## config.mk

```make
export PLATFORM = asap7
export DESIGN_NAME = decoder_rr_arbiter
export DESIGN_NICKNAME = d
export VERILOG_FILES = /design/src/rtl/decoder_rr_arbiter.sv
export SDC_FILE = /design/constraint.sdc
export NUM_CORES = 1
export LEC_CHECK = 0
export ABC_AREA = 0
export BUFFER_PORTS_ARGS = -buffer_cell BUFx2_ASAP7_75t_R
export CORE_UTILIZATION = 62
export CORNER = BC
export DETAILED_ROUTE_END_ITERATION = 10
export PLACE_DENSITY = 0.95
export SETUP_SLACK_MARGIN = 10.0
export SLEW_MARGIN = 20
export SYNTH_ARGS = -nofsm -noshare
export SYNTH_HDL_FRONTEND = slang
export SYNTH_SLANG_ARGS = --single-unit
```

## constraint.sdc

```tcl
# times in ps, capacitances in fF
create_clock -name clk -period 535 [get_ports clk]
set_clock_uncertainty 10 [all_clocks]
set_input_delay 80.25 -clock clk [delete_from_list [all_inputs] [get_ports clk]]
set_output_delay 80.25 -clock clk [all_outputs]
set_load 5 [all_outputs]
```

## src/rtl/decoder_rr_arbiter.sv

```systemverilog
// decoder_rr_arbiter: 8-way round-robin arbiter driving a 3:8 decoder select/enable,
// with a hold timeout that revokes long grants and locks the offender out until it drops req.
module decoder_rr_arbiter #(
    parameter int MAX_HOLD = 16,
    parameter int CNT_W    = 5
) (
    input  logic       clk,
    input  logic       rst_n,
    input  logic [7:0] req,
    output logic [7:0] gnt,
    output logic [2:0] gnt_idx,
    output logic       gnt_valid,
    output logic       timeout,
    output logic [7:0] lock_mask
);
    typedef enum logic {IDLE, GRANT} state_t;
    state_t state, state_nxt;
    logic [2:0] ptr, ptr_nxt, idx_nxt, win;
    logic valid_nxt, to_nxt, found;
    logic [7:0] elig, lock_nxt;
    logic [CNT_W-1:0] hold_cnt, cnt_nxt;
    assign elig = req & ~lock_mask;
    always_comb begin
        win = ptr;
        found = 1'b0;
        for (int k = 0; k < 8; k++)
            if (!found && elig[ptr + 3'(k)]) begin
                win = ptr + 3'(k);
                found = 1'b1;
            end
    end
    always_ff @(posedge clk or negedge rst_n)
        if (!rst_n) begin
            state     <= IDLE;
            ptr       <= '0;
            gnt_idx   <= '0;
            gnt_valid <= 1'b0;
            timeout   <= 1'b0;
            lock_mask <= '0;
            hold_cnt  <= '0;
        end else begin
            state     <= state_nxt;
            ptr       <= ptr_nxt;
            gnt_idx   <= idx_nxt;
            gnt_valid <= valid_nxt;
            timeout   <= to_nxt;
            lock_mask <= lock_nxt;
            hold_cnt  <= cnt_nxt;
        end
    // Locks clear on any edge where the requester has let go; set only on a timeout.
    always_comb begin
        state_nxt = state;
        ptr_nxt   = ptr;
        idx_nxt   = gnt_idx;
        valid_nxt = gnt_valid;
        to_nxt    = 1'b0;
        cnt_nxt   = hold_cnt;
        lock_nxt  = lock_mask & req;
        if (state == IDLE) begin
            if (found) begin
                idx_nxt   = win;
                valid_nxt = 1'b1;
                cnt_nxt   = CNT_W'(1);
                ptr_nxt   = win + 3'd1;
                state_nxt = GRANT;
            end
        end else if (!req[gnt_idx]) begin
            valid_nxt = 1'b0;
            state_nxt = IDLE;
        end else if (MAX_HOLD != 0 && hold_cnt == CNT_W'(MAX_HOLD)) begin
            valid_nxt = 1'b0;
            to_nxt    = 1'b1;
            lock_nxt  = lock_nxt | (8'd1 << gnt_idx);
            state_nxt = IDLE;
        end else
            cnt_nxt = (hold_cnt == '1) ? hold_cnt : hold_cnt + CNT_W'(1);
    end
    always_comb gnt = gnt_valid ? 8'd1 << gnt_idx : 8'd0;
endmodule
```

# Word level (Yosys, flattened, before mapping)
# Index checks and enable logic that the tools add are counted.
op_classes:
  mul: 0
  bitwise_logic: 5
  n_eq_ne: 6
  shifts: 1
  muxes: 53
  n_reduce_logical: 18
  n_div: 0
  order_cmp: 9
  addsub: 9
ops:
  columns: ["cell", "count"]
  rows:
  - ["3-bit by 4-bit less-than comparator with 1-bit output, second input constant", 9]
  - ["8-bit two-way mux", 4]
  - ["1-bit two-way mux", 28]
  - ["1-bit binary-select mux with 3-bit select", 9]
  - ["5-bit two-way mux", 5]
  - ["3-bit two-way mux", 7]
  - ["8-bit AND", 2]
  - ["3-bit adder, second input constant", 4]
  - ["5-bit equality test, second input constant", 2]
  - ["8-bit NOT", 1]
  - ["8-bit bitwise OR", 1]
  - ["1-bit by 3-bit left shift with 8-bit output, first input constant", 1]
  - ["1-bit logical AND", 7]
  - ["1-bit zero test", 7]
  - ["3-bit by 1-bit adder with 3-bit output, second input constant", 2]
  - ["3-bit by 2-bit adder with 3-bit output, second input constant", 2]
  - ["5-bit by 1-bit adder with 5-bit output, second input constant", 1]
  - ["2-bit != test, second input constant", 2]
  - ["2-bit AND reduction", 2]
  - ["4-bit AND reduction", 1]
  - ["3-bit by 2-bit != test with 1-bit output, second input constant", 1]
  - ["2-bit by 1-bit != test with 1-bit output, second input constant", 1]
  - ["2-bit nonzero test", 1]
  - ["1-bit NOT", 1]
word_totals:
  word_cells: 108
  memories: 0
  inputBits: 10
  reg_bits: 22
  ramBits: 0
  latchBits: 0
  mem_bits_ro: 0

# Logic depth before layout (Yosys ltp)
logic_depth:
  depth_word: 28
  ltp_mapped: 12
  depth_no_buf: 10

# Worst setup path before layout
# Ideal clock, no wire load.
synth_path:
  path_type: "in2reg"
  startpoint: "input req[6]"
  endpoint: "register ptr[1]"
  arrival_ps: 286.2
  path_slack_ps: 224.2
  cell_stages: 10
  path_cell_list: "NAND3x1 -> OA211x2 -> AO21x2 -> OA21x2 -> AND5x1 -> OR3x1 -> AO222x2 -> XNOR2x1 -> XNOR2x1 -> OA21x2"
synth_via:
  elab_chain_len: 26
synth_rtl:
  columns: ["element", "line", "text"]
  rows:
  - ["from (decl)", "9", "input logic [7:0] req,"]
  - ["8-bit AND (*)", "22", "assign elig = req & ~lock_mask;"]
  - ["1-bit binary-select mux with 3-bit select", "27", "if (!found && elig[ptr + 3'(k)]) begin"]
  - ["1-bit two-way mux (not written as such)", "27", null]
  - ["1-bit two-way mux", "27", null]
  - ["1-bit zero test", "27", null]
  - ["1-bit logical AND", "27", null]
  - ["1-bit two-way mux", "27", null]
  - ["1-bit zero test", "27", null]
  - ["[10 not listed]", null, null]
  - ["1-bit two-way mux", "27", null]
  - ["1-bit zero test", "27", null]
  - ["1-bit logical AND", "27", null]
  - ["1-bit two-way mux", "27", null]
  - ["1-bit zero test", "27", null]
  - ["1-bit logical AND", "27", null]
  - ["3-bit two-way mux or 1-bit two-way mux (tied branches)", "27", null]
  - ["3-bit by 1-bit adder with 3-bit output or 2-bit AND reduction (tied branches)", null, null]
  - ["to (signal assigned)", "43", "ptr <= ptr_nxt;"]
  - ["to (decl)", "18", "logic [2:0] ptr, ptr_nxt, idx_nxt, win;"]
# Mark *: on every way between the ends. The rest lies on a longest branch, timed or not. The select of a mux whose other input is x is not followed.
# A chain may end at the register's enable or synchronous reset.

# Worst setup path after layout
layout_path:
  startpoint: "register ptr[0]"
  endpoint: "register ptr[1]"
layout_via:
  elab_chain_len: 25
layout_rtl:
  columns: ["element"]
  rows:
  - ["parallel branches: the longest is 25 deep, another holds 3-bit by 1-bit adder with 3-bit output"]
# Parallel ways; which one is timed is not known. The select of a mux whose other input is x is not followed.

==> results_dict.tcl <==
set metrics [dict create \
    area_growth_pct 11.9 \
    worstPathMaxFanout 20 \
    grt_pass1_vias 2190 \
    internal_power_uw 360 \
    worstHoldPathType "flop to flop" \
    cp_common_cell "XNOR2x1" \
    cp.arrival_ps 398 \
    p_leak_uw 0.0183 \
    slew_headroom 0.636 \
    h-tree-depth 1 \
    die_height_um 9.01 \
    setup-tns-final_ps 0 \
    cts_made_buffers 3 \
    wl_m4_um 77 \
    syn_area_um2 30.5 \
    power.density_nw_per_um2 21200 \
    synth_flop_cell "DFFASRHQNx1" \
    crit_required_ps 550 \
    place.gp.congestion 0.601 \
    outcome "complete, no violations" \
    tritoncts "done" \
    switching_share 0.503 \
    rows 25 \
    critPathKind "flop to flop" \
    rsz0062_at_grt "false" \
    vias 2423 \
    grt_max_degree 23 \
    cts_hold_buf 0 \
    hpwl_um 482 \
    switching_power_uw 364 \
    synth_seq_cells 22 \
    critical_path_buf_inv_count 1 \
    m2Wirelength_um 210 \
    period_needed_ps 384 \
    finalWorstSetupSlack_ps 151 \
    setup_viol 0 \
    vdd_drop_max_v 0.00473 \
    ys_seq_area_frac 0.274 \
    hold_viol 0 \
    maxSlewViolCount 0 \
    critical-path-top-delay-family "flip-flops" \
    fmax_mhz 2610 \
    cts.repair.resized 0 \
    dp_slack_ps 160 \
    core_region_area_um2 47.0 \
    grt_first_pass_wirelength_um 972 \
    cpPeakStageDelay_ps 91 \
    drive_gt1_frac 0.343 \
    syn_inst 239 \
    power_frac_comb 0.791 \
    diodes 0 \
    grt_overflow 0 \
    port_buffers 30 \
    avgSynthCellArea_um2 0.128 \
    power_frac_seq 0.169 \
    drc_errors 0 \
    worstPathCellList "BUFx3 > NAND3x2 > OA211x2 > OR3x1 > AND4x1 > AND3x2 > AOI211x1 > AO222x2 > XNOR2x1 > XNOR2x1 > OA21x2" \
    async_flop_share 1.00 \
    clock_sinks 22 \
    clock-root-buffer "BUFx2" \
    tightest_slew_ps 116 \
    fin_nets 294 \
    whs_ps 30.2 \
    clkPwrFrac 0.040 \
    start_util 0.648 \
    cpMaxStageDelayCell "DFFASRHQNx1" \
    endpoint_kind "flop" \
    fp.dieW_um 9.01 \
    clk_latency_ps 37 \
    grtUsageTotal 0.0935 \
    wl_um 590 \
    yosysUniqueCellTypes 38 \
    wl_per_cell_um 1.77 \
    postCtsSetupBuffers 0 \
    io_pins 31 \
    dr.pass1.iters 4 \
    m3_length_um 292 \
    avgViaCountPerCell 7.28 \
    max-cap-violations 0 \
    antenna_left 0 \
    drt-initial-drc-count 69 \
    yosysWarnings 1 \
    clock_path_buffers 2 \
    path_clk_slew_ps 31 \
    finalCritPeriodShare 0.717 \
    cp-start-kind "flop" \
    die_area_um2 81.2 \
]
-- cell usage in the layout, fill, tap and decap left out, types with 8 or more instances in the layout --
| master | n |
|---|---|
| INVx1 | 27 |
| DFFASRHQNx1 | 22 |
| BUFx2 | 33 |
| NOR2x1 | 9 |
| NAND2x1 | 23 |
| AND3x1 | 9 |
| TIEHIx1 | 22 |
| OA21x2 | 12 |
| OR3x1 | 15 |
| AO21x1 | 8 |
| XNOR2x2 | 8 |
| OA211x2 | 16 |
| AND2x2 | 15 |
| AO32x1 | 9 |
-- metrics by stage --
step	area (µm²)	instances	utilization	total power (µW)
5_1_grt	34.1	333	0.726	748
4_1_cts	34.1	333	0.726	721
2_1_floorplan	31.4	260	-	660
6_report	34.1	333	0.726	724
3_3_place_gp	33.8	329	0.719	686
3_5_place_dp	33.8	329	0.719	692
-- Yosys cell counts, types with 5 or more instances --
master       instances  area [µm²]
OA21x2              12        1.22
AOI21x1              7       0.816
AO221x1              5       0.729
XNOR2x2              8        1.28
NAND3x1              7        1.12
BUFx2                6       0.437
OAI21x1              7       0.816
NAND2x1             23        2.01
AO21x1               8       0.700
DFFASRHQNx1         22        8.34
AND3x1               9       0.787
OR3x1               15        1.31
AO32x1               9        1.05
OA211x2             16        1.87
AND2x2              15        1.31
NOR2x1               9       0.787
INVx1               27        1.18
-- registers in the layout, summed over array words and instances, names as in the netlist --
signal / flops
gnt_valid: 1
hold_cnt: 5
ptr: 3
gnt_idx: 3
state: 1
timeout: 1
lock_mask: 8
-- power by group through the flow --
| stage | Sequential, µW | Combinational (µW) | Clock, µW |
|---|---|---|---|
| 6_report | 123 | 572 | 29.0 |
| 5_1_grt | 125 | 593 | 30.3 |
| 4_1_cts | 123 | 570 | 29.3 |
| 3_5_place_dp | 124 | 569 | 0 |
| 3_3_place_gp | 123 | 563 | 0 |
| 2_1_floorplan | 86.6 | 573 | 0 |
-- final cells by class --
cell class	instances	area, µm²
clock buffers	3	0.219
multi-input cells	176	19.6
fillers	226	12.9
repair buffers	31	2.27
tie cells	22	0.962
clock inverters	1	0.0729
flip-flops and latches	22	8.34
well taps	50	1.46
inverters	28	1.24
-- worst paths after layout --
kind / depth (start not counted) / slack, ps / startpoint / end
worst max-delay path: 11 / 151 / ptr[0] / ptr[1]
worst min-delay path: 1 / 30 / hold_cnt[4] / hold_cnt[4]
worst max register to register: 11 / 151 / ptr[0] / ptr[1]
worst min register to register: 1 / 30 / hold_cnt[4] / hold_cnt[4]
max in group asynchronous: 1 / 458 / rst_n / lock_mask[7]
min in group asynchronous: 1 / 37 / rst_n / ptr[1]
-- metal layers --
metal / part of all wire / track usage
M5: 0.015 / 0.0153
M7: 0 / 0
M3: 0.49 / 0.193
M4: 0.13 / 0.0370
M6: 0 / 0
M2: 0.36 / 0.209
-- logic make-up (layout without fill, tap and decap cells) --
family | Yosys count | after routing | share of synthesized area
AOI/OAI and AO/OA | 73 | 73 | 0.286
xor gates and xnor gates | 11 | 11 | 0.0588
DFF | 22 | 22 | 0.274
and+or+nand+nor | 92 | 92 | 0.296
buffers and inverters | 40 | 63 | 0.0837
other | 1 | 22 | 0.00143
(Power assumes the default switching activity.)
